### src/rtl/move_select_decoder.sv
// Registered move decoder: takes a move request over valid/ready, range- and occupancy-checks it,
// and then issues a one-hot cell write-enable tagged with the moving player.
module move_select_decoder #(
  parameter int N_CELLS = 9,
  parameter int SEL_W   = 4,
  parameter int CNT_W   = 4
) (
  input  logic               clk,
  input  logic               rst,
  input  logic               clr,
  input  logic               move_valid,
  input  logic [SEL_W-1:0]   move_sel,
  output logic               move_ready,
  output logic [N_CELLS-1:0] en,
  output logic               en_player,
  output logic               accept,
  output logic               reject,
  output logic [1:0]         reject_code,
  output logic               turn,
  output logic [N_CELLS-1:0] occupied,
  output logic [CNT_W-1:0]   move_count,
  output logic               board_full
);

  // state | meaning
  // IDLE  | ready for a move request
  // CHECK | captured index being validated, result pulses issued at the next edge
  // FULL  | every cell taken, requests ignored until rst/clr
  localparam logic [1:0] IDLE  = 2'd0;
  localparam logic [1:0] CHECK = 2'd1;
  localparam logic [1:0] FULL  = 2'd2;

  logic [1:0]         state;
  logic [SEL_W-1:0]   sel_q;
  logic [N_CELLS-1:0] sel_hot;
  logic               in_range;
  logic               occ_hit;
  logic [CNT_W-1:0]   count_inc;
  logic               last_move;

  // Decoding into a one-hot vector keeps out-of-range indices from ever producing a bit.
  always_comb begin
    sel_hot = '0;
    for (int i = 0; i < N_CELLS; i++) begin
      sel_hot[i] = (sel_q == SEL_W'(i));
    end
  end

  assign in_range   = ({1'b0, sel_q} < (SEL_W + 1)'(N_CELLS));
  assign occ_hit    = |(occupied & sel_hot);
  assign count_inc  = move_count + CNT_W'(1);
  assign last_move  = (count_inc == CNT_W'(N_CELLS));
  assign move_ready = (state == IDLE);

  always_ff @(posedge clk) begin
    if (rst || clr) begin
      state       <= IDLE;
      en          <= '0;
      en_player   <= 1'b0;
      accept      <= 1'b0;
      reject      <= 1'b0;
      reject_code <= 2'b00;
      turn        <= 1'b0;
      occupied    <= '0;
      move_count  <= '0;
      board_full  <= 1'b0;
      if (rst) begin
        sel_q <= '0;
      end
    end else begin
      en          <= '0;
      en_player   <= 1'b0;
      accept      <= 1'b0;
      reject      <= 1'b0;
      reject_code <= 2'b00;
      case (state)
        IDLE: begin
          if (move_valid) begin
            sel_q <= move_sel;
            state <= CHECK;
          end
        end
        CHECK: begin
          if (!in_range) begin
            reject      <= 1'b1;
            reject_code <= 2'b10;
            state       <= IDLE;
          end else if (occ_hit) begin
            reject      <= 1'b1;
            reject_code <= 2'b01;
            state       <= IDLE;
          end else begin
            en         <= sel_hot;
            en_player  <= turn;
            accept     <= 1'b1;
            occupied   <= occupied | sel_hot;
            turn       <= ~turn;
            move_count <= count_inc;
            board_full <= last_move;
            state      <= last_move ? FULL : IDLE;
          end
        end
        FULL:    state <= FULL;
        default: state <= IDLE;
      endcase
    end
  end

endmodule

### config.mk
export PLATFORM = asap7
export DESIGN_NAME = move_select_decoder
export DESIGN_NICKNAME = d
export VERILOG_FILES = /design/src/rtl/move_select_decoder.sv
export SDC_FILE = /design/constraint.sdc
export NUM_CORES = 1
export LEC_CHECK = 0
export ABC_AREA = 1
export ABC_CLOCK_PERIOD_IN_PS = 615
export BUFFER_PORTS_ARGS = -buffer_cell BUFx2_ASAP7_75t_R
export CAP_MARGIN = 20
export CELL_PAD_IN_SITES_DETAIL_PLACEMENT = 2
export CELL_PAD_IN_SITES_GLOBAL_PLACEMENT = 2
export CORE_UTILIZATION = 39
export CORNER = TC
export CTS_CLUSTER_SIZE = 24
export DETAILED_ROUTE_END_ITERATION = 8
export HOLD_SLACK_MARGIN = 2.0
export PLACE_DENSITY_LB_ADDON = 0.1
export SYNTH_ARGS = -nofsm -noshare
export SYNTH_HDL_FRONTEND = slang
export SYNTH_SLANG_ARGS = --single-unit
### constraint.sdc
# times in ps, capacitances in fF
create_clock -name clk -period 615 [get_ports clk]
set_input_delay 61.5 -clock clk [delete_from_list [all_inputs] [get_ports clk]]
set_output_delay 61.5 -clock clk [all_outputs]
set_load 1 [all_outputs]
==> results of run 1 <==
-- power groups by stage --
| stage | Clock [W] | Sequential [W] | Combinational (W) |
|---|---|---|---|
| detailed placement | 0 | 0.0000723 | 0.0000115 |
| floorplan | 0 | 0.0000714 | 0.0000112 |
| finish | 0.0000377 | 0.0000693 | 0.0000114 |
| CTS | 0.0000386 | 0.0000693 | 0.0000116 |
| global route | 0.0000404 | 0.0000693 | 0.0000121 |
| global placement | 0 | 0.0000723 | 0.0000114 |
-- sequential cells by signal (all words and copies together) (netlist names) --
name / cells
turn: 1
accept: 1
state: 2
en_player: 1
en: 9
reject: 1
reject_code: 2
sel_q: 4
occupied: 9
board_full: 1
move_count: 4
-- layer usage --
metal | track usage | wire (um) | up-vias
M1 | - | - | 671
M2 | 0.113 | 180 | 790
M3 | 0.128 | 236 | 47
M4 | 0.0260 | 25 | 23
M5 | 0.0263 | 23 | 0
M6 | 0 | 0 | 0
M7 | 0 | 0 | -
-- per-stage QoR --
stage	utilization	power, W
CTS	0.462	0.000120
finish	0.462	0.000118
global placement	0.452	0.0000837
detailed placement	0.452	0.0000839
global route	0.462	0.000122
floorplan	-	0.0000826
-- how the worst max path moves through the flow --
stage / from / to / slack [ps]
after floorplan: sel_q[2] / en[0] / 308
after global placement: sel_q[0] / occupied[1] / 260
after detailed placement: sel_q[0] / occupied[1] / 256
after CTS: sel_q[0] / occupied[8] / 249
after global routing: sel_q[0] / occupied[8] / 233
final: sel_q[0] / occupied[0] / 250
-- area by class of cell --
class / count / area, sq um
Tap cell: 60 / 1.75
Timing Repair Buffer: 37 / 2.70
Multi-Input combinational cell: 107 / 13.1
Inverter: 45 / 2.11
Clock buffer: 8 / 0.671
Fill cell: 448 / 35.5
Sequential cell: 35 / 10.2
-- layout by cell type (no fill, tap or decap) --
master / count
AND2x2: 2
AND2x4: 1
AND3x1: 5
AND4x1: 1
AO21x1: 1
AO22x1: 4
AOI21x1: 6
BUFx2: 43
BUFx4f: 2
DFFHQNx1: 35
INVx1: 39
INVx2: 4
INVx3: 1
INVx5: 1
NAND2x1: 14
NAND2x2: 3
NAND3x1: 13
NOR2x1: 17
NOR2x2: 13
NOR3x1: 6
OAI21x1: 6
OAI22x1: 10
OR2x2: 1
OR3x1: 1
XOR2x2: 3
-- critical path: cells and delay by family (launching register included) --
family                 cells  cell delay (ps)
buffers and inverters      2               42
AOI/OAI and AO/OA          1               32
and+or+nand+nor            6              180
DFF                        1               93
-- cells by family (layout without fill, tap and decap cells) --
kind of cell / after synthesis / in the layout / share of synthesized area
flops: 35 / 35 / 0.388
simple gates: 77 / 77 / 0.347
xor+xnor: 3 / 3 / 0.0183
buf+inv: 52 / 90 / 0.115
compound gates: 27 / 27 / 0.132
==> flow_summary.ini, run 1 <==
[routing]
vias = 1531
drc = 0
first_pass_iters = 3
postRouteAntennaNets = 0
vias_per_cell = 5.24
wl_per_cell_um = 1.59
wirelength_um = 465
drt_iter0_drc = 26

[clock_network]
htreeDepth = 2
clockBufferDepth = 2
clock-sinks = 35
cts_resized = 0
clk-insertion-delay-late_ps = 52
cts_buffers = 5
cts.root.buffer_cell = BUFx2
hold_buffers = 0
clk_pin_slew_ps = 31
cts_tree = done
cts_setup_buffers = 0

[yosys]
seq_area_frac_synth = 0.388
synth-seq-cells = 35
ys_top_cells_by_area = DFFHQNx1, NAND3x1, NOR2x2
synth_top_area_cell = DFFHQNx1
ys.flop_type = DFFHQNx1
ys_warn_count = 1
syn-num-nets = 202
synth_commonest_cells = INVx1, DFFHQNx1, NOR2x1, NAND2x1
synthesis.area_sq_um = 26.3
synthCells = 194
synth_most_common_cell = INVx1
async_reset_ff_frac = 0
synth_area_per_cell_sq_um = 0.136
synth_top_area_frac = 0.388
synth_cell_type_count = 26

[timing]
hold_viol = 0
setup_viol = 0
hold_ws_ps = 27.7
clock-skew-final_ps = 4.58
worst_pin_slew_ps = 184
rsz0062_at_grt = no
fmax_ghz = 2.74
fin_tns_setup_ps = 0
slew_headroom = 0.424
fin_ws_ps = 250
layout_worst_path_cycle_share = 0.593
final-max-slew-violation-count = 0
post-route-min-period_ps = 365

[setup_path]
crit_path_cell_trace = INVx2 -> NOR2x2 -> NAND3x1 -> NAND2x1 -> INVx1 -> NAND2x1 -> NOR2x2 -> NAND2x2 -> OAI22x1
r2r_cells = 9
cp_slowest_cell = DFFHQNx1
critPathMaxFanout = 19
worstPathArrival_ps = 411
crit_path_end_kind = flop
worstSetupPathType = flop to flop
r2r-start = sel_q[0]
r2r_slack_ps = 250
required_ps = 661
slowest_delay_ps = 93
timing.rr.end = occupied[0]
start_kind = flop

[floorplanning]
dieHeight_um = 10.2
core_sq_um = 66.0
dieArea_sq_um = 104
ios = 38
initial_core_util = 0.398
die_w_um = 10.2
rows = 30

[placed_design]
place_area_sq_um = 29.8
hpwl_um = 391
place_ws_ps = 256
gp_congestion = 0.503
port-buffer-count = 37
place_inst = 284

[finish]
area_growth_pct = 16.0
diodes = 0
nets = 239
instances_no_fill = 292
layout-drive-gt1-share = 0.319
fin_area_sq_um = 30.5

[min_path]
min_to = sel_q[3]
holdCritPathClass = input port to flop
min_delay_path_depth = 2
min_from = move_sel[3]

[power]
seqPwrFrac = 0.585
power_density_nw_per_um2 = 3880
p_leak_nw = 25.3
p_sw_frac = 0.265
ir_drop_v = 0.000811
comb_power_share = 0.096
p_int_w = 0.0000870
p_sw_w = 0.0000313
p_clk_frac = 0.319

[global_route]
grt_overflow = 0
grt_pass1_vias = 1714
grtUsageTotal = 0.0602
grt_max_degree = 20
grt_pass1_wl_um = 764

[status]
outcome = finished, final reports clean

[flow_run]
maxCapViolations = 0
Note: power is estimated with default switching activity, not from simulation.
==> run 2: changes to the inputs <==
ABC_CLOCK_PERIOD_IN_PS = 320   (was 615)
CORE_UTILIZATION = 33   (was 39)
clock period = 320 ps   (was 615 ps; I/O delays follow)
==> run 2 against run 1 <==
  * Combinational power increased by 120%
  * Setup slack worse by 230 ps
  * Sequential power rose by 90%
  * First-iteration DRC count rose by 31%
  * Clock skew decreased by 0.38 ps
  * Final area rose by 3.3%
  * Routed wire length grew 9.9%
  * Fmax rose by 20%
  * Final cell count increased by 5.1%
  * Critical endpoint is now occupied[2]
  * Largest cell class unchanged
==> flow_summary.ini, run 2 (synthesis gave the netlist of run 1 again) <==
[finish]
fillers = 499
layout-drive-gt1-share = 0.354
area_growth_pct = 19.8
layout_common_cells = BUFx2, INVx1, DFFHQNx1, NOR2x1, NAND2x1
multi_input_area_sq_um = 13.1
reg_top3 = en (9), occupied (9)
seq_area_sq_um = 10.2
fin_util = 0.412
final_common_cell = BUFx2
nets = 252
diodes = 0

[timing]
clock-skew-final_ps = 4.20
fmax_ghz = 3.29
hold_ws_ps = 15.4
slew_headroom = 0.445
post-route-min-period_ps = 304
fin_tns_setup_ps = 0
setup_viol = 0
worst_pin_slew_ps = 178
rsz0062_at_grt = no
layout_worst_path_cycle_share = 0.950
final-max-slew-violation-count = 0
hold_viol = 0

[routing]
vias_per_cell = 5.36
wl_m2_um = 197
wirelength_um = 511
wl_per_cell_um = 1.66
drt_iter0_drc = 34
wl_m4_um = 18
dr_wl_m3_um = 269
vias = 1647
first_pass_iters = 3
postRouteAntennaNets = 0
drc = 0

[floorplanning]
rows = 32
dieArea_sq_um = 119
core_sq_um = 76.5
dieHeight_um = 10.9
die_w_um = 10.9
ios = 38
initial_core_util = 0.344

[clock_network]
clk_pin_slew_ps = 30
clock-sinks = 35
htreeDepth = 2
cts.root.buffer_cell = BUFx2
cts_setup_buffers = 0
cts_buffers = 5
clockBufferDepth = 2
cts_tree = done
clk-insertion-delay-late_ps = 52

[min_path]
holdCritPathClass = input port to flop

[global_route]
grt_max_degree = 16
grt_overflow = 0
grt_pass1_vias = 1866
grtUsageTotal = 0.0555
grt_pass1_wl_um = 858

[setup_path]
critPathMaxFanout = 15
start_kind = flop
worstSetupPathType = flop to flop
worstPathArrival_ps = 339
required_ps = 355
crit_path_end_kind = flop

[placed_design]
port-buffer-count = 37
hpwl_um = 420
gp_congestion = 0.552

[power]
ir_drop_v = 0.00118
power_density_nw_per_um2 = 6900
p_leak_nw = 27.1
p_total_w = 0.000218

[status]
outcome = finished, final reports clean

[flow_run]
maxCapViolations = 0
run 2: changes by cell type in the layout (fill, tap and decap cells not counted):
cell / before / now
BUFx2: 43 / 48
BUFx3: 0 / 7
BUFx4f: 2 / 0
BUFx6f: 0 / 1
DFFHQNx1: 35 / 34
DFFHQNx2: 0 / 1
run 2: area by class of cell:
cell class	instances	share of cell area
timing repair buffer	50	0.121
multi-input combinational	107	0.415
tap	64	0.0592
sequential	35	0.324
inverter	45	0.0670
clock buffer	6	0.0139
run 2: metal layers:
layer,vias to the layer above,part of all wire,global-route usage
M5,0,0.049,0.0221
M1,695,-,-
M2,867,0.39,0.108
M4,34,0.035,0.0173
M6,0,0,0
M7,-,0,0
M3,51,0.53,0.121
run 2: power by group:
group	internal, W	switching [W]	total (W)
sequential	0.000130	0.00000175	0.000132
clock	0.0000191	0.0000409	0.0000600
combinational	0.00000870	0.0000168	0.0000255
run 2: repair_timing:
action / in CTS / in global routing
resized for setup: 0 / 1
hold endpoints to repair: 4 / 1
endpoints found under the setup margin: 0 / 6
hold buffers: 4 / 1
run 2: final timing paths:
path / from / endpoint / slack, ps / depth (start not counted)
max: sel_q[0] / occupied[2] / 16 / 10
min: move_sel[3] / sel_q[3] / 15 / 3
min reg2reg: occupied[3] / occupied[3] / 54 / 1
max reg2reg: sel_q[0] / occupied[2] / 16 / 10
run 2: per-stage QoR:
step,setup WS (ps),cells,area (sq um)
finish,16.1,307,31.5
global route,0.0318,307,31.5
CTS,11.5,306,31.4
detailed placement,16.9,296,30.7
global placement,22.0,296,30.7
floorplan,13.3,194,26.3
run 2: critical path, stage by stage (launching register included):
cell and delay [ps]:
DFFHQNx1 83, BUFx3 33, NOR2x2 19, NAND3x1 24, NAND2x1 17, INVx1 14, NAND2x1 14, NOR2x2 16
NAND2x2 12, BUFx6f 29, OAI22x1 18
